**src/rtl/cache_req_arbiter_if.sv**
```systemverilog
// cache_req_arbiter_if: requester, cache and monitor signals of the CPU/GPU cache request arbiter.
interface cache_req_arbiter_if #(
    parameter int ADDR_WIDTH = 32,
    parameter int CNT_WIDTH  = 16
);
    logic                  cpu_req_valid;
    logic                  cpu_req_ready;
    logic [ADDR_WIDTH-1:0] cpu_req_addr;
    logic [31:0]           cpu_req_wdata;
    logic                  cpu_req_we;
    logic                  cpu_resp_valid;
    logic [31:0]           cpu_resp_rdata;
    logic                  cpu_resp_err;
    logic                  gpu_req_valid;
    logic                  gpu_req_ready;
    logic [ADDR_WIDTH-1:0] gpu_req_addr;
    logic [31:0]           gpu_req_wdata;
    logic                  gpu_req_we;
    logic                  gpu_resp_valid;
    logic [31:0]           gpu_resp_rdata;
    logic                  gpu_resp_err;
    logic                  cache_req_valid;
    logic                  cache_req_ready;
    logic [ADDR_WIDTH-1:0] cache_req_addr;
    logic [31:0]           cache_req_wdata;
    logic                  cache_req_we;
    logic                  cache_req_is_gpu;
    logic [31:0]           cache_req_rdata;
    logic                  busy;
    logic [CNT_WIDTH-1:0]  cpu_grant_cnt;
    logic [CNT_WIDTH-1:0]  gpu_grant_cnt;

    modport slave (
        input  cpu_req_valid, cpu_req_addr, cpu_req_wdata, cpu_req_we,
        output cpu_req_ready, cpu_resp_valid, cpu_resp_rdata, cpu_resp_err,
        input  gpu_req_valid, gpu_req_addr, gpu_req_wdata, gpu_req_we,
        output gpu_req_ready, gpu_resp_valid, gpu_resp_rdata, gpu_resp_err,
        output cache_req_valid, cache_req_addr, cache_req_wdata, cache_req_we, cache_req_is_gpu,
        input  cache_req_ready, cache_req_rdata,
        output busy, cpu_grant_cnt, gpu_grant_cnt
    );

    modport master (
        output cpu_req_valid, cpu_req_addr, cpu_req_wdata, cpu_req_we,
        input  cpu_req_ready, cpu_resp_valid, cpu_resp_rdata, cpu_resp_err,
        output gpu_req_valid, gpu_req_addr, gpu_req_wdata, gpu_req_we,
        input  gpu_req_ready, gpu_resp_valid, gpu_resp_rdata, gpu_resp_err,
        input  cache_req_valid, cache_req_addr, cache_req_wdata, cache_req_we, cache_req_is_gpu,
        output cache_req_ready, cache_req_rdata,
        input  busy, cpu_grant_cnt, gpu_grant_cnt
    );
endinterface

```
**src/rtl/cache_req_arbiter.sv**
```systemverilog
// cache_req_arbiter: weighted round-robin CPU/GPU arbiter for the single cache request port,
// one transaction outstanding, with response watchdog and saturating grant counters.
module cache_req_arbiter #(
    parameter int ADDR_WIDTH     = 32,
    parameter int GPU_WEIGHT     = 2,
    parameter int TIMEOUT_CYCLES = 1024,
    parameter int CNT_WIDTH      = 16
) (
    input logic                clk,
    input logic                rst,
    cache_req_arbiter_if.slave io_bus
);
    localparam int TW = $clog2(TIMEOUT_CYCLES + 1);

    typedef enum logic [1:0] {IDLE, ISSUE, WAIT_BUSY, WAIT_DONE} state_t;

    state_t                r_state;
    logic [ADDR_WIDTH-1:0] r_addr;
    logic [31:0]           r_wdata;
    logic                  r_we;
    logic                  r_is_gpu;
    logic [3:0]            r_streak;
    logic [TW-1:0]         r_tcnt;
    logic [CNT_WIDTH-1:0]  r_cpu_cnt;
    logic [CNT_WIDTH-1:0]  r_gpu_cnt;
    logic                  r_cpu_valid;
    logic                  r_gpu_valid;
    logic [31:0]           r_cpu_rdata;
    logic [31:0]           r_gpu_rdata;
    logic                  r_cpu_err;
    logic                  r_gpu_err;
    logic                  w_idle;
    logic                  w_gnt_gpu;
    logic                  w_gnt_cpu;
    logic                  w_done;
    logic                  w_tmo;
    logic                  w_fin;
    logic [31:0]           w_rdata;

    // A completion arriving on the last allowed cycle beats the watchdog.
    always_comb begin
        w_idle    = r_state == IDLE;
        w_gnt_gpu = io_bus.gpu_req_valid && (!io_bus.cpu_req_valid || r_streak < 4'(GPU_WEIGHT));
        w_gnt_cpu = io_bus.cpu_req_valid && !w_gnt_gpu;
        w_done    = r_state == WAIT_DONE && io_bus.cache_req_ready;
        w_tmo     = (r_state == WAIT_BUSY || r_state == WAIT_DONE) && !w_done
                    && r_tcnt == TW'(TIMEOUT_CYCLES - 1);
        w_fin     = w_done || w_tmo;
        w_rdata   = w_done ? io_bus.cache_req_rdata : 32'd0;
    end

    assign io_bus.cpu_req_ready    = w_idle && w_gnt_cpu;
    assign io_bus.gpu_req_ready    = w_idle && w_gnt_gpu;
    assign io_bus.cache_req_valid  = r_state == ISSUE;
    assign io_bus.cache_req_addr   = r_addr;
    assign io_bus.cache_req_wdata  = r_wdata;
    assign io_bus.cache_req_we     = r_we;
    assign io_bus.cache_req_is_gpu = r_is_gpu;
    assign io_bus.busy             = !w_idle;
    assign io_bus.cpu_grant_cnt    = r_cpu_cnt;
    assign io_bus.gpu_grant_cnt    = r_gpu_cnt;
    assign io_bus.cpu_resp_valid   = r_cpu_valid;
    assign io_bus.cpu_resp_rdata   = r_cpu_rdata;
    assign io_bus.cpu_resp_err     = r_cpu_err;
    assign io_bus.gpu_resp_valid   = r_gpu_valid;
    assign io_bus.gpu_resp_rdata   = r_gpu_rdata;
    assign io_bus.gpu_resp_err     = r_gpu_err;

    always_ff @(posedge clk) begin
        if (rst) begin
            r_state     <= IDLE;
            r_addr      <= '0;
            r_wdata     <= '0;
            r_we        <= 1'b0;
            r_is_gpu    <= 1'b0;
            r_streak    <= '0;
            r_tcnt      <= '0;
            r_cpu_cnt   <= '0;
            r_gpu_cnt   <= '0;
            r_cpu_valid <= 1'b0;
            r_gpu_valid <= 1'b0;
            r_cpu_rdata <= '0;
            r_gpu_rdata <= '0;
            r_cpu_err   <= 1'b0;
            r_gpu_err   <= 1'b0;
        end else begin
            r_cpu_valid <= 1'b0;
            r_gpu_valid <= 1'b0;
            case (r_state)
                IDLE: if (w_gnt_cpu || w_gnt_gpu) begin
                    r_state  <= ISSUE;
                    r_is_gpu <= w_gnt_gpu;
                    r_addr   <= w_gnt_gpu ? io_bus.gpu_req_addr : io_bus.cpu_req_addr;
                    r_wdata  <= w_gnt_gpu ? io_bus.gpu_req_wdata : io_bus.cpu_req_wdata;
                    r_we     <= w_gnt_gpu ? io_bus.gpu_req_we : io_bus.cpu_req_we;
                    r_streak <= w_gnt_gpu && io_bus.cpu_req_valid ? r_streak + 4'd1 : 4'd0;
                    if (w_gnt_gpu)
                        r_gpu_cnt <= r_gpu_cnt + CNT_WIDTH'(r_gpu_cnt != '1);
                    else
                        r_cpu_cnt <= r_cpu_cnt + CNT_WIDTH'(r_cpu_cnt != '1);
                end
                ISSUE: if (io_bus.cache_req_ready) begin
                    r_state <= WAIT_BUSY;
                    r_tcnt  <= '0;
                end
                WAIT_BUSY: begin
                    if (!io_bus.cache_req_ready)
                        r_state <= WAIT_DONE;
                    r_tcnt <= r_tcnt + TW'(1);
                end
                default: r_tcnt <= r_tcnt + TW'(1);
            endcase
            if (w_fin) begin
                r_state <= IDLE;
                if (r_is_gpu) begin
                    r_gpu_valid <= 1'b1;
                    r_gpu_rdata <= w_rdata;
                    r_gpu_err   <= w_tmo;
                end else begin
                    r_cpu_valid <= 1'b1;
                    r_cpu_rdata <= w_rdata;
                    r_cpu_err   <= w_tmo;
                end
            end
        end
    end
endmodule
```
**src/flat_wrapper.sv**
```systemverilog
// flat-port wrapper written by rule: the top's interface ports become plain ports
module cache_req_arbiter_flat 
#(
    parameter int ADDR_WIDTH     = 32,
    parameter int GPU_WEIGHT     = 2,
    parameter int TIMEOUT_CYCLES = 1024,
    parameter int CNT_WIDTH      = 16
)
  (clk, rst, io_bus_cpu_req_valid, io_bus_cpu_req_addr, io_bus_cpu_req_wdata, io_bus_cpu_req_we, io_bus_cpu_req_ready, io_bus_cpu_resp_valid, io_bus_cpu_resp_rdata, io_bus_cpu_resp_err, io_bus_gpu_req_valid, io_bus_gpu_req_addr, io_bus_gpu_req_wdata, io_bus_gpu_req_we, io_bus_gpu_req_ready, io_bus_gpu_resp_valid, io_bus_gpu_resp_rdata, io_bus_gpu_resp_err, io_bus_cache_req_valid, io_bus_cache_req_addr, io_bus_cache_req_wdata, io_bus_cache_req_we, io_bus_cache_req_is_gpu, io_bus_cache_req_ready, io_bus_cache_req_rdata, io_bus_busy, io_bus_cpu_grant_cnt, io_bus_gpu_grant_cnt);
  cache_req_arbiter_if #(.ADDR_WIDTH(ADDR_WIDTH), .CNT_WIDTH(CNT_WIDTH)) io_bus_i ();
  input logic clk;
  input logic rst;
  input wire logic [$bits(io_bus_i.cpu_req_valid)-1:0] io_bus_cpu_req_valid;
  input wire logic [$bits(io_bus_i.cpu_req_addr)-1:0] io_bus_cpu_req_addr;
  input wire logic [$bits(io_bus_i.cpu_req_wdata)-1:0] io_bus_cpu_req_wdata;
  input wire logic [$bits(io_bus_i.cpu_req_we)-1:0] io_bus_cpu_req_we;
  output wire logic [$bits(io_bus_i.cpu_req_ready)-1:0] io_bus_cpu_req_ready;
  output wire logic [$bits(io_bus_i.cpu_resp_valid)-1:0] io_bus_cpu_resp_valid;
  output wire logic [$bits(io_bus_i.cpu_resp_rdata)-1:0] io_bus_cpu_resp_rdata;
  output wire logic [$bits(io_bus_i.cpu_resp_err)-1:0] io_bus_cpu_resp_err;
  input wire logic [$bits(io_bus_i.gpu_req_valid)-1:0] io_bus_gpu_req_valid;
  input wire logic [$bits(io_bus_i.gpu_req_addr)-1:0] io_bus_gpu_req_addr;
  input wire logic [$bits(io_bus_i.gpu_req_wdata)-1:0] io_bus_gpu_req_wdata;
  input wire logic [$bits(io_bus_i.gpu_req_we)-1:0] io_bus_gpu_req_we;
  output wire logic [$bits(io_bus_i.gpu_req_ready)-1:0] io_bus_gpu_req_ready;
  output wire logic [$bits(io_bus_i.gpu_resp_valid)-1:0] io_bus_gpu_resp_valid;
  output wire logic [$bits(io_bus_i.gpu_resp_rdata)-1:0] io_bus_gpu_resp_rdata;
  output wire logic [$bits(io_bus_i.gpu_resp_err)-1:0] io_bus_gpu_resp_err;
  output wire logic [$bits(io_bus_i.cache_req_valid)-1:0] io_bus_cache_req_valid;
  output wire logic [$bits(io_bus_i.cache_req_addr)-1:0] io_bus_cache_req_addr;
  output wire logic [$bits(io_bus_i.cache_req_wdata)-1:0] io_bus_cache_req_wdata;
  output wire logic [$bits(io_bus_i.cache_req_we)-1:0] io_bus_cache_req_we;
  output wire logic [$bits(io_bus_i.cache_req_is_gpu)-1:0] io_bus_cache_req_is_gpu;
  input wire logic [$bits(io_bus_i.cache_req_ready)-1:0] io_bus_cache_req_ready;
  input wire logic [$bits(io_bus_i.cache_req_rdata)-1:0] io_bus_cache_req_rdata;
  output wire logic [$bits(io_bus_i.busy)-1:0] io_bus_busy;
  output wire logic [$bits(io_bus_i.cpu_grant_cnt)-1:0] io_bus_cpu_grant_cnt;
  output wire logic [$bits(io_bus_i.gpu_grant_cnt)-1:0] io_bus_gpu_grant_cnt;
  assign io_bus_i.cpu_req_valid = io_bus_cpu_req_valid;
  assign io_bus_i.cpu_req_addr = io_bus_cpu_req_addr;
  assign io_bus_i.cpu_req_wdata = io_bus_cpu_req_wdata;
  assign io_bus_i.cpu_req_we = io_bus_cpu_req_we;
  assign io_bus_cpu_req_ready = io_bus_i.cpu_req_ready;
  assign io_bus_cpu_resp_valid = io_bus_i.cpu_resp_valid;
  assign io_bus_cpu_resp_rdata = io_bus_i.cpu_resp_rdata;
  assign io_bus_cpu_resp_err = io_bus_i.cpu_resp_err;
  assign io_bus_i.gpu_req_valid = io_bus_gpu_req_valid;
  assign io_bus_i.gpu_req_addr = io_bus_gpu_req_addr;
  assign io_bus_i.gpu_req_wdata = io_bus_gpu_req_wdata;
  assign io_bus_i.gpu_req_we = io_bus_gpu_req_we;
  assign io_bus_gpu_req_ready = io_bus_i.gpu_req_ready;
  assign io_bus_gpu_resp_valid = io_bus_i.gpu_resp_valid;
  assign io_bus_gpu_resp_rdata = io_bus_i.gpu_resp_rdata;
  assign io_bus_gpu_resp_err = io_bus_i.gpu_resp_err;
  assign io_bus_cache_req_valid = io_bus_i.cache_req_valid;
  assign io_bus_cache_req_addr = io_bus_i.cache_req_addr;
  assign io_bus_cache_req_wdata = io_bus_i.cache_req_wdata;
  assign io_bus_cache_req_we = io_bus_i.cache_req_we;
  assign io_bus_cache_req_is_gpu = io_bus_i.cache_req_is_gpu;
  assign io_bus_i.cache_req_ready = io_bus_cache_req_ready;
  assign io_bus_i.cache_req_rdata = io_bus_cache_req_rdata;
  assign io_bus_busy = io_bus_i.busy;
  assign io_bus_cpu_grant_cnt = io_bus_i.cpu_grant_cnt;
  assign io_bus_gpu_grant_cnt = io_bus_i.gpu_grant_cnt;
  cache_req_arbiter #(.ADDR_WIDTH(ADDR_WIDTH), .GPU_WEIGHT(GPU_WEIGHT), .TIMEOUT_CYCLES(TIMEOUT_CYCLES), .CNT_WIDTH(CNT_WIDTH)) u_core (.clk(clk), .rst(rst), .io_bus(io_bus_i));
endmodule
```
**config.mk**
```make
export PLATFORM = ihp-sg13g2
export DESIGN_NAME = cache_req_arbiter_flat
export DESIGN_NICKNAME = d
export VERILOG_FILES = /design/src/rtl/cache_req_arbiter_if.sv /design/src/rtl/cache_req_arbiter.sv /design/src/flat_wrapper.sv
export SDC_FILE = /design/constraint.sdc
export NUM_CORES = 1
export LEC_CHECK = 0
export BUFFER_PORTS_ARGS = -buffer_cell sg13g2_buf_2
export CORE_MARGIN = 20
export CORE_UTILIZATION = 25
export CTS_CLUSTER_DIAMETER = 40
export DETAILED_ROUTE_END_ITERATION = 7
export PLACE_DENSITY = 0.41
export RECOVER_POWER = 25
export SLEW_MARGIN = 20
export SYNTH_ARGS = -nofsm -noshare
export SYNTH_HDL_FRONTEND = slang
export SYNTH_SLANG_ARGS = --single-unit
```
**constraint.sdc**
```tcl
create_clock -name clk -period 1.58 [get_ports clk]
set_input_delay 0.316 -clock clk [delete_from_list [all_inputs] [get_ports clk]]
set_output_delay 0.316 -clock clk [all_outputs]
set_load 0.005 [all_outputs]
```
== After elaboration in Yosys (flattened, before gate mapping) ==
Index checks and enable logic that the tools add are counted.
Widths: inputs -> output; s select.

* Flip-flop bits (word level): 183
* Bits in latches: 0
* Memory bits (writable): 0
* ROM bits: 0
* Bits of input ports: 167
* Output and inout port bits: 170
* Word-level logic and storage cells: 73
* Memories kept: 0

* $add $sub $neg: 4
* $mul: 0
* Divide/modulo/power cells: 0
* Order comparisons: 1
* Equal/unequal tests: 9
* Shift-type cells: 0
* Mux-type cells: 13
* Bitwise operators: 4
* Reduce and logical (&&, ||, !) cells: 27

{| class="wikitable"
|+ Operators by type and width
! kind !! count
|-
| $mux 32 || 3
|-
| $add 16x1->16 || 2
|-
| $ne 16x16->1 const B || 2
|-
| $pmux 11 s2 || 1
|-
| $add 11x1->11 const B || 1
|-
| $eq 11x10->1 const B || 1
|-
| $mux 11 || 1
|-
| $logic_and 1x1->1 || 8
|-
| $reduce_and 2->1 || 4
|-
| $mux 2 || 3
|-
| $pmux 2 s3 || 1
|-
| $reduce_and 3->1 || 2
|-
| $add 4x1->4 const B || 1
|-
| $eq 2x2->1 const B || 2
|-
| $logic_not 1->1 || 4
|-
| $logic_or 1x1->1 || 4
|-
| $lt 4x2->1 const B || 1
|-
| $mux 4 || 1
|-
| $ne 2x2->1 const B || 2
|-
| $not 1->1 || 4
|-
| $reduce_and 4->1 || 1
|-
| $reduce_or 2->1 || 2
|-
| $mux 1 || 3
|-
| $reduce_bool 3->1 || 1
|-
| 3 further kinds || 3
|}

== Longest topological paths before layout ==
Gate-level depths: netlist (run 1).

* Depth after elaboration: 8
* Mapped depth: 9
* Gate-level depth less buffers: 5

== Worst setup path before layout (run 1) ==
OpenSTA, ideal clock, no wires.

* Path kind: input port to flip-flop
* From: in io_bus_gpu_req_valid
* To: reg u_core.r_gpu_cnt[10] (netlist: u_core.io_bus.gpu_grant_cnt[10])
* Library setup time: 0.122 ns
* Arrival: 1.105 ns
* Required time: 1.458 ns
* Path slack: 0.353 ns
* Stages: 7
* Buffers on the path: 3
* Path through: buf_2 > and2_1 > nand4_1 > buf_4 > buf_4 > nor3_1 > mux2_1

* Longest elaborated chain between the ends: 5

{| class="wikitable"
|+ RTL lines
! what !! RTL line !! text
|-
| from (decl) || flat_wrapper.sv:21 || <nowiki>input wire logic [$bits(io_bus_i.gpu_req_valid)-1:0] io_bus_gpu_req_valid;</nowiki>
|-
| $logic_and 1x1->1 * || cache_req_arbiter.sv:43 || <nowiki>w_gnt_gpu = io_bus.gpu_req_valid && (!io_bus.cpu_req_valid || r_streak < 4'(GPU_WEIGHT));</nowiki>
|-
| $logic_not 1->1 || cache_req_arbiter.sv:44 || <nowiki>w_gnt_cpu = io_bus.cpu_req_valid && !w_gnt_gpu;</nowiki>
|-
| $logic_and 1x1->1 || cache_req_arbiter.sv:44 ||
|-
| $logic_or 1x1->1 || cache_req_arbiter.sv:90 || <nowiki>IDLE: if (w_gnt_cpu || w_gnt_gpu) begin</nowiki>
|-
| $reduce_and 3->1 (no source line) * || - ||
|-
| to (signal assigned) || cache_req_arbiter.sv:98 || <nowiki>r_gpu_cnt <= r_gpu_cnt + CNT_WIDTH'(r_gpu_cnt != '1);</nowiki>
|-
| to (decl) || cache_req_arbiter.sv:25 || <nowiki>logic [CNT_WIDTH-1:0] r_gpu_cnt;</nowiki>
|}

Every way passes the cells marked *; elsewhere a longest branch is shown, timed or not.
A chain may end at the register's enable or synchronous reset.

== Worst setup path after layout (run 1) ==
* From: reg u_core.r_state[1]
* To: reg u_core.r_gpu_cnt[7] (netlist: u_core.io_bus.gpu_grant_cnt[7])

* Longest elaborated chain between the ends: 2

{| class="wikitable"
|+ RTL lines
! what !! RTL line !! text
|-
| from (decl) || cache_req_arbiter.sv:17 || <nowiki>state_t r_state;</nowiki>
|-
| from (signal assigned) || cache_req_arbiter.sv:71 || <nowiki>r_state <= IDLE;</nowiki>
|-
| from (signal assigned) || cache_req_arbiter.sv:91 || <nowiki>r_state <= ISSUE;</nowiki>
|-
| from (signal assigned) || cache_req_arbiter.sv:103 || <nowiki>r_state <= WAIT_BUSY;</nowiki>
|-
| $logic_not 2->1 || cache_req_arbiter.sv:89 || <nowiki>case (r_state)</nowiki>
|-
| $reduce_and 3->1 (no source line) || - ||
|}

No other way between the ends.

==> reports/results.tsv, run 1 <==
stage	metric	value	unit
status	run status	finished with violations	
global_routing	number of global-route vias before repair	10173	
pwr	leak pwr	3.03	uW
detailed_routing	Remaining DRCs	0	
detailed_routing	vias	9647	
worst_setup_path	RR Startpoint	u_core.r_state[1]$_SDFFE_PP0P_	
placed_design	placed cell areas	22600	um^2
yosys	Yosys warnings	1	
die	die area	95700	um^2
detailed_routing	Initial DRC Count	333	
timing	post-route clock skew	0.00488	ns
clock_network	later-pin clock latency in the skew report	0.38	ns
die	io pins	337	
yosys	Syn Inst Count	1165	
yosys	synthesized cell area	18100	um^2
status	failing checks	fanout limit	
global_routing	GRT Overall Usage	6.81	%
worst_setup_path	reg-to-reg endpoint	u_core.io_bus.gpu_grant_cnt[7]$_SDFFE_PP0P_	
timing	Peak Freq	687	MHz
die	Core ar.	71100	um^2
yosys	#FFs+latches synth	181	
clock_network	CTS tree	done	
die	n_taps	0	
cells_and_area	multi-input combinational cell area	7090	um^2
worst_setup_path	Critical Path RT	1.85	ns
worst_setup_path	WS Path Type	flop to flop	
worst_setup_path	most frequent CP cell	buf_1	
worst_setup_path	CP Launch Type	flop	
placed_design	I/O Buffers	336	
detailed_routing	antenna viol nets, final	0	
cells_and_area	Sequential Area	8870	um^2
min_path	hold depth	3	
yosys	Most used DFF post-synth	dfrbpq_1	
flow_run	Max Cap Violations	0	
die	Initial Utilization	25.5	%
detailed_routing	Pre-antenna DRT Iters	4	
yosys	register area share after synthesis	48.9	%
clock_network	root buffer cell	buf_8	
pwr	Worst VDD drop	7490	uV
worst_setup_path	CP Cell Sequence	nor2_2 -> buf_1 -> buf_1 -> nand4_1 -> buf_8 -> buf_1 -> nor3_1 -> mux2_1	
worst_setup_path	Worst EP arrival	1.72	ns
yosys	syn avg cell area	15.6	um^2
clock_network	cts bufs inserted	49	
global_routing	initial antenna violation count	0	
yosys	distinct cell type count after synthesis	33	
timing	final setup violating endpoints	0	
worst_setup_path	CP max FO	8	
placed_design	HPWL Detailed	41000	um
detailed_routing	Via density	5.36	
worst_setup_path	Worst R2R Setup Slack	0.13	ns
clock_network	Reg clk slew, reported paths	0.03	ns
clock_network	Hold-fix buffers, CTS	0	
clock_network	worst-case clock buffer depth	3	
cells_and_area	final instance area	24100	um^2
timing	Tcrit/Tclk final	92.1	%
worst_setup_path	FF-to-FF path depth	8	
timing	Max transition margin	86.9	%
pwr	PD cells	519	nW/um^2
worst_setup_path	CP peak stage delay	0.22	ns
die	Rows	70	
timing	worst slew pin tran	0.328	ns
die	Die Ht	309	um
cells_and_area	share of layout cells above drive strength 1	19.4	%
timing	pins over their fanout limit	1	
timing	Min Clock Period, post-route	1.45	ns
min_path	hold path endpoint	u_core.io_bus.cpu_resp_rdata[14]$_SDFFE_PP0P_	
global_routing	largest net degree at the start of global routing	17	
cells_and_area	Antenna Cells	0	
cells_and_area	FILL cells	4815	
cells_and_area	Synth-to-Final Area Change	32.6	%
detailed_routing	DR WL/cell	28.0	um
min_path	worst hold path startpoint	io_bus_cache_req_rdata[14]	
min_path	Hold Path Class	input pin to flop	
timing	Final Hold Viols	0	
worst_setup_path	critical path's slowest cell	dfrbpq_1	
detailed_routing	WL final	50300	um
die	Chip Width	309	um
placed_design	routability cong.	0.528	
timing	Final Max Tran Viols	0	
worst_setup_path	nature of the critical path endpoint	flop	
global_routing	first-pass GRT wire length	74200	um
clock_network	CTS sink cnt	181	
global_routing	GRT Residual Overflow	0	
cells_and_area	Final Net Count	1958	
clock_network	htree depth	5	
timing	hold slack	0.144	ns
-- how the worst max path moves through the flow --
stage | from | to | slack (ns) | depth (start not counted)
after floorplan | io_bus_gpu_req_valid | u_core.io_bus.gpu_grant_cnt[10]$_SDFFE_PP0P_ | 0.35 | 7
after global placement | io_bus_gpu_req_valid | u_core.io_bus.cache_req_addr[5]$_SDFFE_PP0P_ | 0.11 | 8
after detailed placement | io_bus_gpu_req_valid | u_core.io_bus.cache_req_addr[5]$_SDFFE_PP0P_ | 0.09 | 8
after CTS | u_core.r_state[1]$_SDFFE_PP0P_ | io_bus_cpu_req_ready | 0.03 | 5
after global routing | u_core.r_state[1]$_SDFFE_PP0P_ | io_bus_cpu_req_ready | -0.001 | 5
final | u_core.r_state[1]$_SDFFE_PP0P_ | u_core.io_bus.gpu_grant_cnt[7]$_SDFFE_PP0P_ | 0.13 | 8
-- repair_timing --
action	in CTS	in global routing
setup buffers	1	3
gates resized for setup	1	3
endpoints found under the setup margin	2	2
pin swaps	1	1
hold endpoints to repair	0	0
-- through the flow --
step                total power, uW  utilization [%]  setup TNS, ns  cells  setup slack (ns)
finish                        12500             33.8              0   1800             0.125
global route                  13000             33.8       -0.00146   1800          -0.00146
CTS                           12700             34.0              0   1797            0.0267
detailed placement             8010             31.8              0   1737            0.0856
global placement               8010             31.8              0   1736             0.110
floorplan                      7380                -              0   1345             0.353
-- sequential cells by signal, indices dropped and copies added (netlist names) --
signal,flops
u_core.io_bus.cache_req_addr,32
u_core.io_bus.cache_req_is_gpu,1
u_core.io_bus.cache_req_wdata,32
u_core.io_bus.cache_req_we,1
u_core.io_bus.cpu_grant_cnt,16
u_core.io_bus.cpu_resp_err,1
u_core.io_bus.cpu_resp_rdata,32
u_core.io_bus.cpu_resp_valid,1
u_core.io_bus.gpu_grant_cnt,16
u_core.io_bus.gpu_resp_err,1
u_core.io_bus.gpu_resp_rdata,32
u_core.io_bus.gpu_resp_valid,1
u_core.r_state,2
u_core.r_streak,2
u_core.r_tcnt,11
-- where the power goes --
| group | switching, uW | internal (uW) | total (uW) |
|---|---|---|---|
| registers | 110 | 6550 | 6660 |
| logic | 707 | 531 | 1240 |
| clock network | 1560 | 3030 | 4590 |
-- cells in the final DEF, fill, tap and decap left out --
| master | Yosys | layout |
|---|---|---|
| nand2b_1 | 4 | 4 |
| buf_2 | 14 | 273 |
| inv_2 | 2 | 2 |
| nand2_1 | 24 | 24 |
| a221oi_1 | 3 | 3 |
| or3_1 | 3 | 3 |
| and2_1 | 12 | 12 |
| or4_1 | 5 | 5 |
| mux2_1 | 17 | 17 |
| buf_8 | 12 | 45 |
| tiehi | 1 | 181 |
| dfrbpq_1 | 181 | 181 |
| nor2_1 | 100 | 99 |
| nor2b_1 | 18 | 18 |
| nor2_2 | 3 | 4 |
| a21o_1 | 2 | 2 |
| and4_1 | 9 | 9 |
| nor4_1 | 6 | 6 |
| nor3_1 | 155 | 155 |
| a21oi_1 | 100 | 100 |
| inv_1 | 151 | 162 |
| xor2_1 | 1 | 1 |
| xnor2_1 | 4 | 4 |
| nand3_1 | 24 | 24 |
| and3_1 | 70 | 70 |
| nand4_1 | 14 | 14 |
| o21ai_1 | 74 | 74 |
| a22oi_1 | 66 | 66 |
| buf_1 | 69 | 216 |
| nor4_2 | 5 | 5 |
| or3_2 | 1 | 1 |
| buf_16 | 7 | 16 |
| buf_4 | 8 | 4 |
-- per-layer routing --
metal | global-route usage, % | part of all wire [%] | wire length [um]
Metal3 | 10.7 | 43 | 21700
Metal4 | 0 | 0.78 | 391
Metal5 | 0 | 0 | 0
Metal2 | 17.1 | 56 | 28200
-- Yosys cell counts, types with 17 or more instances --
| cell | instances | area (um^2) |
|---|---|---|
| a21oi_1 | 100 | 907 |
| a22oi_1 | 66 | 716 |
| and3_1 | 70 | 889 |
| buf_1 | 69 | 501 |
| dfrbpq_1 | 181 | 8870 |
| inv_1 | 151 | 822 |
| mux2_1 | 17 | 308 |
| nand2_1 | 24 | 174 |
| nand3_1 | 24 | 218 |
| nor2_1 | 100 | 726 |
| nor2b_1 | 18 | 163 |
| nor3_1 | 155 | 1410 |
| o21ai_1 | 74 | 671 |
-- critical path: cells and delay by family (launching register included) --
family                 cells  cell delay, ns
and+or+nand+nor            3            0.47
buffers and inverters      4            0.45
DFF                        1            0.22
muxes                      1            0.19
-- cell type report --
cell class                 count  share of cell area (%)
clock buffer                  49                    6.25
clock inverter                11                   0.249
multi-input combinational    720                    29.5
timing repair buffer         505                    18.2
inverter                     153                    3.48
tie                          181                    5.46
sequential                   181                    36.9
-- kinds of logic (layout without fill, tap and decap cells) --
logic type	after synthesis	count (layout)	synth area share (%)
AND/OR/NAND/NOR	453	453	23.9
buffers and inverters	263	718	12.0
AO/OA/AOI/OAI	245	245	13.0
flip-flops	181	181	48.9
multiplexers	17	17	1.70
XOR/XNOR	5	5	0.400
other	1	181	0.0400
Power figures use the tool's default switching activity.
==> inputs of run 2 (changes only) <==
--- a/config.mk
+++ b/config.mk
@@ -7,3 +7,3 @@
 export LEC_CHECK = 0
-export BUFFER_PORTS_ARGS = -buffer_cell sg13g2_buf_2
+export BUFFER_PORTS_ARGS = -buffer_cell sg13g2_buf_4
 export CORE_MARGIN = 20
@@ -12,2 +12,3 @@
 export DETAILED_ROUTE_END_ITERATION = 7
+export HOLD_SLACK_MARGIN = 0.12
 export PLACE_DENSITY = 0.41
--- a/constraint.sdc
+++ b/constraint.sdc
@@ -3,2 +3,2 @@
 set_output_delay 0.316 -clock clk [all_outputs]
-set_load 0.005 [all_outputs]
+set_load 0.01 [all_outputs]
==> reports/results.tsv, run 2 (synthesis gave the netlist of run 1 again) <==
stage	metric	value	unit	change
pwr	sequential share of power	52.4	%	was 53.3%
timing	post-route clock skew	0.00567	ns	was 0.00488 ns
worst_setup_path	RR Startpoint	u_core.r_state[0]$_SDFFE_PP0P_		was u_core.r_state[1]$_SDFFE_PP0P_
worst_setup_path	Worst EP arrival	1.11	ns	was 1.72 ns
timing	final setup violating endpoints	0		unchanged
global_routing	first-pass GRT wire length	76400	um	was 74200 um
timing	TNS Setup	0	ns	unchanged
min_path	worst hold path startpoint	io_bus_cpu_req_valid		was io_bus_cache_req_rdata[14]
worst_setup_path	CP max FO	6		was 8
die	n_taps	0		unchanged
min_path	hold depth	3		unchanged
status	failing checks	fanout limit		unchanged
die	Chip Width	309	um	unchanged
timing	Tcrit/Tclk final	90.3	%	was 92.1%
min_path	Hold Path Class	input pin to flop		unchanged
clock_network	later-pin clock latency in the skew report	0.38	ns	about the same
worst_setup_path	reg-to-reg endpoint	u_core.io_bus.gpu_grant_cnt[5]$_SDFFE_PP0P_		was u_core.io_bus.gpu_grant_cnt[7]$_SDFFE_PP0P_
clock_network	Reg clk slew, reported paths	0.03	ns	about the same
timing	pins over their fanout limit	1		unchanged
pwr	Gate power share	11.4	%	was 9.9%
placed_design	post-place setup slack	0.171	ns	was 0.0856 ns
worst_setup_path	nature of the critical path endpoint	output pin		was flop
global_routing	GRT Residual Overflow	0		unchanged
cells_and_area	share of layout cells above drive strength 1	19.2	%	was 19.4%
die	die area	95700	um^2	unchanged
timing	RSZ-0062 raised after global routing	no		
die	Core ar.	71100	um^2	unchanged
placed_design	HPWL Detailed	42300	um	was 41000 um
pwr	leak pwr	2.97	uW	was 3.03 uW
detailed_routing	Remaining DRCs	0		unchanged
timing	setup ws final	0.153	ns	was 0.125 ns
pwr	Sw Ratio	19.2	%	was 19.0%
worst_setup_path	Critical Path RT	1.26	ns	was 1.85 ns
detailed_routing	WL final	52000	um	was 50300 um
timing	Min Clock Period, post-route	1.43	ns	was 1.45 ns
placed_design	routability cong.	0.527		was 0.528
die	io pins	337		unchanged
global_routing	largest net degree at the start of global routing	17		unchanged
pwr	internal cell power	10300	uW	was 10100 uW
worst_setup_path	Setup crit end	io_bus_cpu_req_ready		was u_core.io_bus.gpu_grant_cnt[7]$_SDFFE_PP0P_
worst_setup_path	CP Cell Sequence	nand2_2 -> buf_8 -> and2_1 -> nor2_1 -> buf_4		was nor2_2 -> buf_1 -> buf_1 -> nand4_1 -> buf_8 -> buf_1 -> nor3_1 -> mux2_1
worst_setup_path	Critical path origin	u_core.r_streak[1]$_SDFFE_PP0P_		was u_core.r_state[1]$_SDFFE_PP0P_
detailed_routing	Initial DRC Count	417		was 333
timing	Max transition margin	86.0	%	was 86.9%
cells_and_area	final std cells w/o fill	1819		was 1800
global_routing	initial antenna violation count	0		unchanged
cells_and_area	Antenna Cells	0		unchanged
detailed_routing	vias	9690		was 9647
cells_and_area	commonest non-fill, non-tap cell in the layout	buf_4		was buf_2
placed_design	placed cells	1727		was 1737
status	run status	finished with violations		unchanged
clock_network	CTS sink cnt	181		unchanged
global_routing	number of global-route vias before repair	10278		was 10.2k
worst_setup_path	CP Launch Type	flop		unchanged
worst_setup_path	CP peak stage delay	0.20	ns	was 0.22 ns
flow_run	Max Cap Violations	0		unchanged
die	Die Ht	309	um	unchanged
worst_setup_path	WS Path Type	flop to output pin		was flop to flop
clock_network	cts bufs inserted	49		unchanged
clock_network	htree depth	5		unchanged
detailed_routing	Pre-antenna DRT Iters	4		unchanged
detailed_routing	antenna viol nets, final	0		unchanged
timing	Final Hold Viols	0		unchanged
pwr	Worst VDD drop	7640	uV	was 7490 uV
clock_network	root buffer cell	buf_8		unchanged
worst_setup_path	Worst R2R Setup Slack	0.19	ns	was 0.13 ns
timing	Peak Freq	701	MHz	was 687 MHz
clock_network	worst-case clock buffer depth	3		unchanged
cells_and_area	Final Net Count	1977		was 1958
placed_design	I/O Buffers	336		unchanged
pwr	Clk pwr share	36.2	%	was 36.8%
pwr	PD cells	490	nW/um^2	was 519 nW/um^2
detailed_routing	DR WL/cell	28.6	um	was 28.0 um
die	Rows	70		unchanged
pwr	switching power	2430	uW	was 2380 uW
global_routing	GRT Overall Usage	7.07	%	was 6.81%
clock_network	CTS tree	done		unchanged
cells_and_area	most frequent cells in the layout	buf_4, buf_1, dfrbpq_1, tiehi, inv_1		was buf_2, buf_1, dfrbpq_1, tiehi, inv_1
worst_setup_path	FF-to-FF path depth	8		unchanged
detailed_routing	Via density	5.33		was 5.36
timing	Final Max Tran Viols	0		unchanged
worst_setup_path	critical path's slowest cell	dfrbpq_1		unchanged
pwr	total design power	12700	uW	was 12500 uW
die	Initial Utilization	25.5	%	unchanged
cells_and_area	Synth-to-Final Area Change	42.8	%	was 32.6%
timing	worst slew pin tran	0.351	ns	was 0.328 ns
-- run 2: timing repair --
action | in CTS | in global routing
setup buffers | 1 | 1
hold buffers | 29 | 1
gates resized for setup | 0 | 1
endpoints found under the setup margin | 1 | 1
pin swaps | 1 | 1
hold endpoints to repair | 52 | 1
-- run 2: worst min-delay path by stage --
stage                                                               end
after floorplan                         u_core.r_streak[0]$_SDFFE_PP0P_
after global placement                  u_core.r_streak[0]$_SDFFE_PP0P_
after detailed placement                u_core.r_streak[0]$_SDFFE_PP0P_
after CTS                 u_core.io_bus.gpu_resp_rdata[27]$_SDFFE_PP0P_
after global routing                    u_core.r_streak[0]$_SDFFE_PP0P_
final                                   u_core.r_streak[0]$_SDFFE_PP0P_
-- run 2: power groups by stage --
stage	Clock, uW	Sequential (uW)	Combinational, uW
detailed placement	0	6720	1550
finish	4600	6650	1450
CTS	4740	6660	1600
floorplan	0	6740	686
global placement	0	6720	1560
global route	4930	6670	1630
-- run 2: final cells by class --
cell class	count	area (um^2)
sequential	181	8870
timing repair buffer	524	6230
clock buffer	49	1500
inverter	153	836
multi-input combinational	720	7090
fill	4675	45200
tie	181	1310
clock inverter	11	59.9
-- run 2: routing by layer --
metal | vias to the layer above | wire length, um | track usage [%]
Metal1 | 5234 | - | -
Metal3 | 99 | 22000 | 11.0
Metal5 | - | 0 | 0
Metal4 | 0 | 990 | 0.0358
Metal2 | 4357 | 29000 | 18.0
-- run 2: worst max-delay path, delay by kind of cell, from the launching register on --
family                 cells  cell delay (ns)
buffers and inverters      2             0.24
AND/OR/NAND/NOR            3             0.29
flip-flops                 1             0.20
-- run 2: per-stage QoR --
step                instance area (um^2)  util [%]  hold WS [ns]
global placement                   24300      34.2         0.292
floorplan                          19400         -         0.273
global route                       25900      36.4         0.127
detailed placement                 24300      34.2         0.293
CTS                                26400      37.1         0.120
finish                             25900      36.4         0.159
==> inputs of run 3 (changes only) <==
--- a/config.mk
+++ b/config.mk
@@ -15,2 +15,3 @@
 export RECOVER_POWER = 25
+export SKIP_CTS_REPAIR_TIMING = 1
 export SLEW_MARGIN = 20
==> constraint.sdc (replaced) <==
create_clock -name clk -period 1.4 [get_ports clk]
set_input_delay 0.21 -clock clk [delete_from_list [all_inputs] [get_ports clk]]
set_output_delay 0.21 -clock clk [all_outputs]
set_load 0.01 [all_outputs]
==> reports/results.tsv, run 3 (synthesis gave the netlist of run 1 again) <==
stage	metric	value	unit	change
status	run status	finished with violations		unchanged
status	failing checks	fanout limit		unchanged
global_routing	first-pass GRT wire length	76900	um	was 76400 um
flow_run	Max Cap Violations	0		unchanged
placed_design	I/O Buffers	336		unchanged
detailed_routing	Via density	5.27		was 5.33
detailed_routing	DR WL/cell	28.1	um	was 28.6 um
timing	Final Max Tran Viols	0		unchanged
timing	Tcrit/Tclk final	92.7	%	
clock_network	Reg clk slew, reported paths	0.03	ns	about the same
cells_and_area	FILL cells	4676		was 4675
cells_and_area	Synth-to-Final Area Change	48.2	%	was 42.8%
pwr	total design power	14500	uW	was 12700 uW
worst_setup_path	Worst EP arrival	1.09	ns	was 1.11 ns
pwr	leak pwr	2.91	uW	was 2.97 uW
pwr	Worst VDD drop	8820	uV	was 7640 uV
worst_setup_path	Critical Path RT	1.19	ns	was 1.26 ns
detailed_routing	vias	9891		was 9690
worst_setup_path	nature of the critical path endpoint	output pin		unchanged
die	Initial Utilization	25.5	%	unchanged
clock_network	cts bufs inserted	49		unchanged
cells_and_area	final instance area	26900	um^2	was 25900 um^2
cells_and_area	Sequential Area	8870	um^2	about the same
placed_design	placed cell areas	24600	um^2	was 24300 um^2
worst_setup_path	CP Cell Sequence	nor2_2 -> buf_2 -> inv_2 -> buf_4 -> nor2_1 -> buf_4		was nand2_2 -> buf_8 -> and2_1 -> nor2_1 -> buf_4
placed_design	routability cong.	0.531		was 0.527
clock_network	later-pin clock latency in the skew report	0.38	ns	about the same
die	Core ar.	71100	um^2	unchanged
die	Die Ht	309	um	unchanged
clock_network	htree depth	5		unchanged
die	io pins	337		unchanged
cells_and_area	most frequent cells in the layout	buf_4, buf_1, tiehi		was buf_4, buf_1, dfrbpq_1, tiehi, inv_1
detailed_routing	antenna viol nets, final	0		unchanged
detailed_routing	Initial DRC Count	431		was 417
timing	worst slew pin tran	0.290	ns	was 0.351 ns
die	die area	95700	um^2	unchanged
timing	Final Hold Viols	0		unchanged
global_routing	GRT Residual Overflow	0		unchanged
timing	final setup violating endpoints	0		unchanged
cells_and_area	Antenna Cells	0		unchanged
clock_network	worst-case clock buffer depth	3		unchanged
min_path	Hold Path Class	input pin to flop		unchanged
worst_setup_path	CP max FO	4		was 6
timing	pins over their fanout limit	1		unchanged
clock_network	CTS tree	done		unchanged
timing	post-route clock skew	0.00542	ns	was 0.00567 ns
worst_setup_path	most frequent CP cell	buf_4		
worst_setup_path	CP peak stage delay	0.19	ns	was 0.20 ns
cells_and_area	Final Net Count	2035		was 1977
global_routing	number of global-route vias before repair	10313		about the same
timing	Min Clock Period, post-route	1.30	ns	
timing	TNS Setup	0	ns	unchanged
worst_setup_path	WS Path Type	flop to output pin		unchanged
pwr	PD cells	538	nW/um^2	was 490 nW/um^2
global_routing	largest net degree at the start of global routing	17		unchanged
global_routing	GRT Overall Usage	7.09	%	was 7.07%
cells_and_area	share of layout cells above drive strength 1	19.6	%	was 19.2%
detailed_routing	WL final	52800	um	was 52000 um
clock_network	root buffer cell	buf_8		unchanged
die	n_taps	0		unchanged
timing	Max transition margin	88.4	%	was 86.0%
timing	Peak Freq	770	MHz	
worst_setup_path	CP Launch Type	flop		unchanged
cells_and_area	commonest non-fill, non-tap cell in the layout	buf_4		unchanged
die	Rows	70		unchanged
cells_and_area	multi-input combinational cell area	7090	um^2	about the same
placed_design	HPWL Detailed	42600	um	was 42300 um
worst_setup_path	critical path's slowest cell	dfrbpq_2		was dfrbpq_1
detailed_routing	Pre-antenna DRT Iters	4		unchanged
clock_network	CTS sink cnt	181		unchanged
die	Chip Width	309	um	unchanged
detailed_routing	Remaining DRCs	0		unchanged
global_routing	initial antenna violation count	0		unchanged
run 3: path summary, 6_finish.rpt:
path                                                      start                                              to  cells past startpoint  slack, ns
setup / recovery                 u_core.r_state[0]$_SDFFE_PP0P_                            io_bus_gpu_req_ready                      6       0.10
hold / removal                          io_bus_cpu_req_addr[14]   u_core.io_bus.cache_req_addr[14]$_SDFFE_PP0P_                      5       0.11
setup reg to reg                 u_core.r_state[0]$_SDFFE_PP0P_  u_core.io_bus.cache_req_wdata[18]$_SDFFE_PP0P_                      9       0.13
hold reg to reg   u_core.io_bus.cpu_resp_rdata[21]$_SDFFE_PP0P_   u_core.io_bus.cpu_resp_rdata[21]$_SDFFE_PP0P_                      2       0.31
run 3: per-stage QoR:
step | utilization (%) | worst slack, ns | hold slack, ns | instances
CTS | 36.8 | -0.0826 | -0.0330 | 1799
global placement | 34.6 | 0.0805 | 0.291 | 1738
floorplan | - | 0.218 | 0.273 | 1345
detailed placement | 34.6 | 0.00926 | 0.293 | 1739
global route | 37.8 | -0.000648 | 0.120 | 1877
finish | 37.8 | 0.102 | 0.110 | 1877
run 3: power breakdown:
part / switching (uW) / internal, uW
registers: 106 / 7390
clock network: 1780 / 3420
logic: 902 / 873
total: 2780 / 11700
run 3: layout make-up:
cell class / instances / share of cell area (%)
flip-flops and latches: 181 / 33.0
repair buffers: 582 / 26.8
multi-input cells: 720 / 26.4
clock buffers: 49 / 5.59
tie cells: 181 / 4.89
inverters: 153 / 3.11
clock inverters: 11 / 0.223
run 3: per-layer routing:
metal	track usage [%]	routed length (um)
Metal5	0	0
Metal3	11.0	22200
Metal4	0	552
Metal2	18.1	30000
run 3: critical path: cells and delay by family (launching register included):
family | cells | cell delay [ns]
buffers and inverters | 4 | 0.35
and+or+nand+nor | 2 | 0.17
DFF | 1 | 0.19
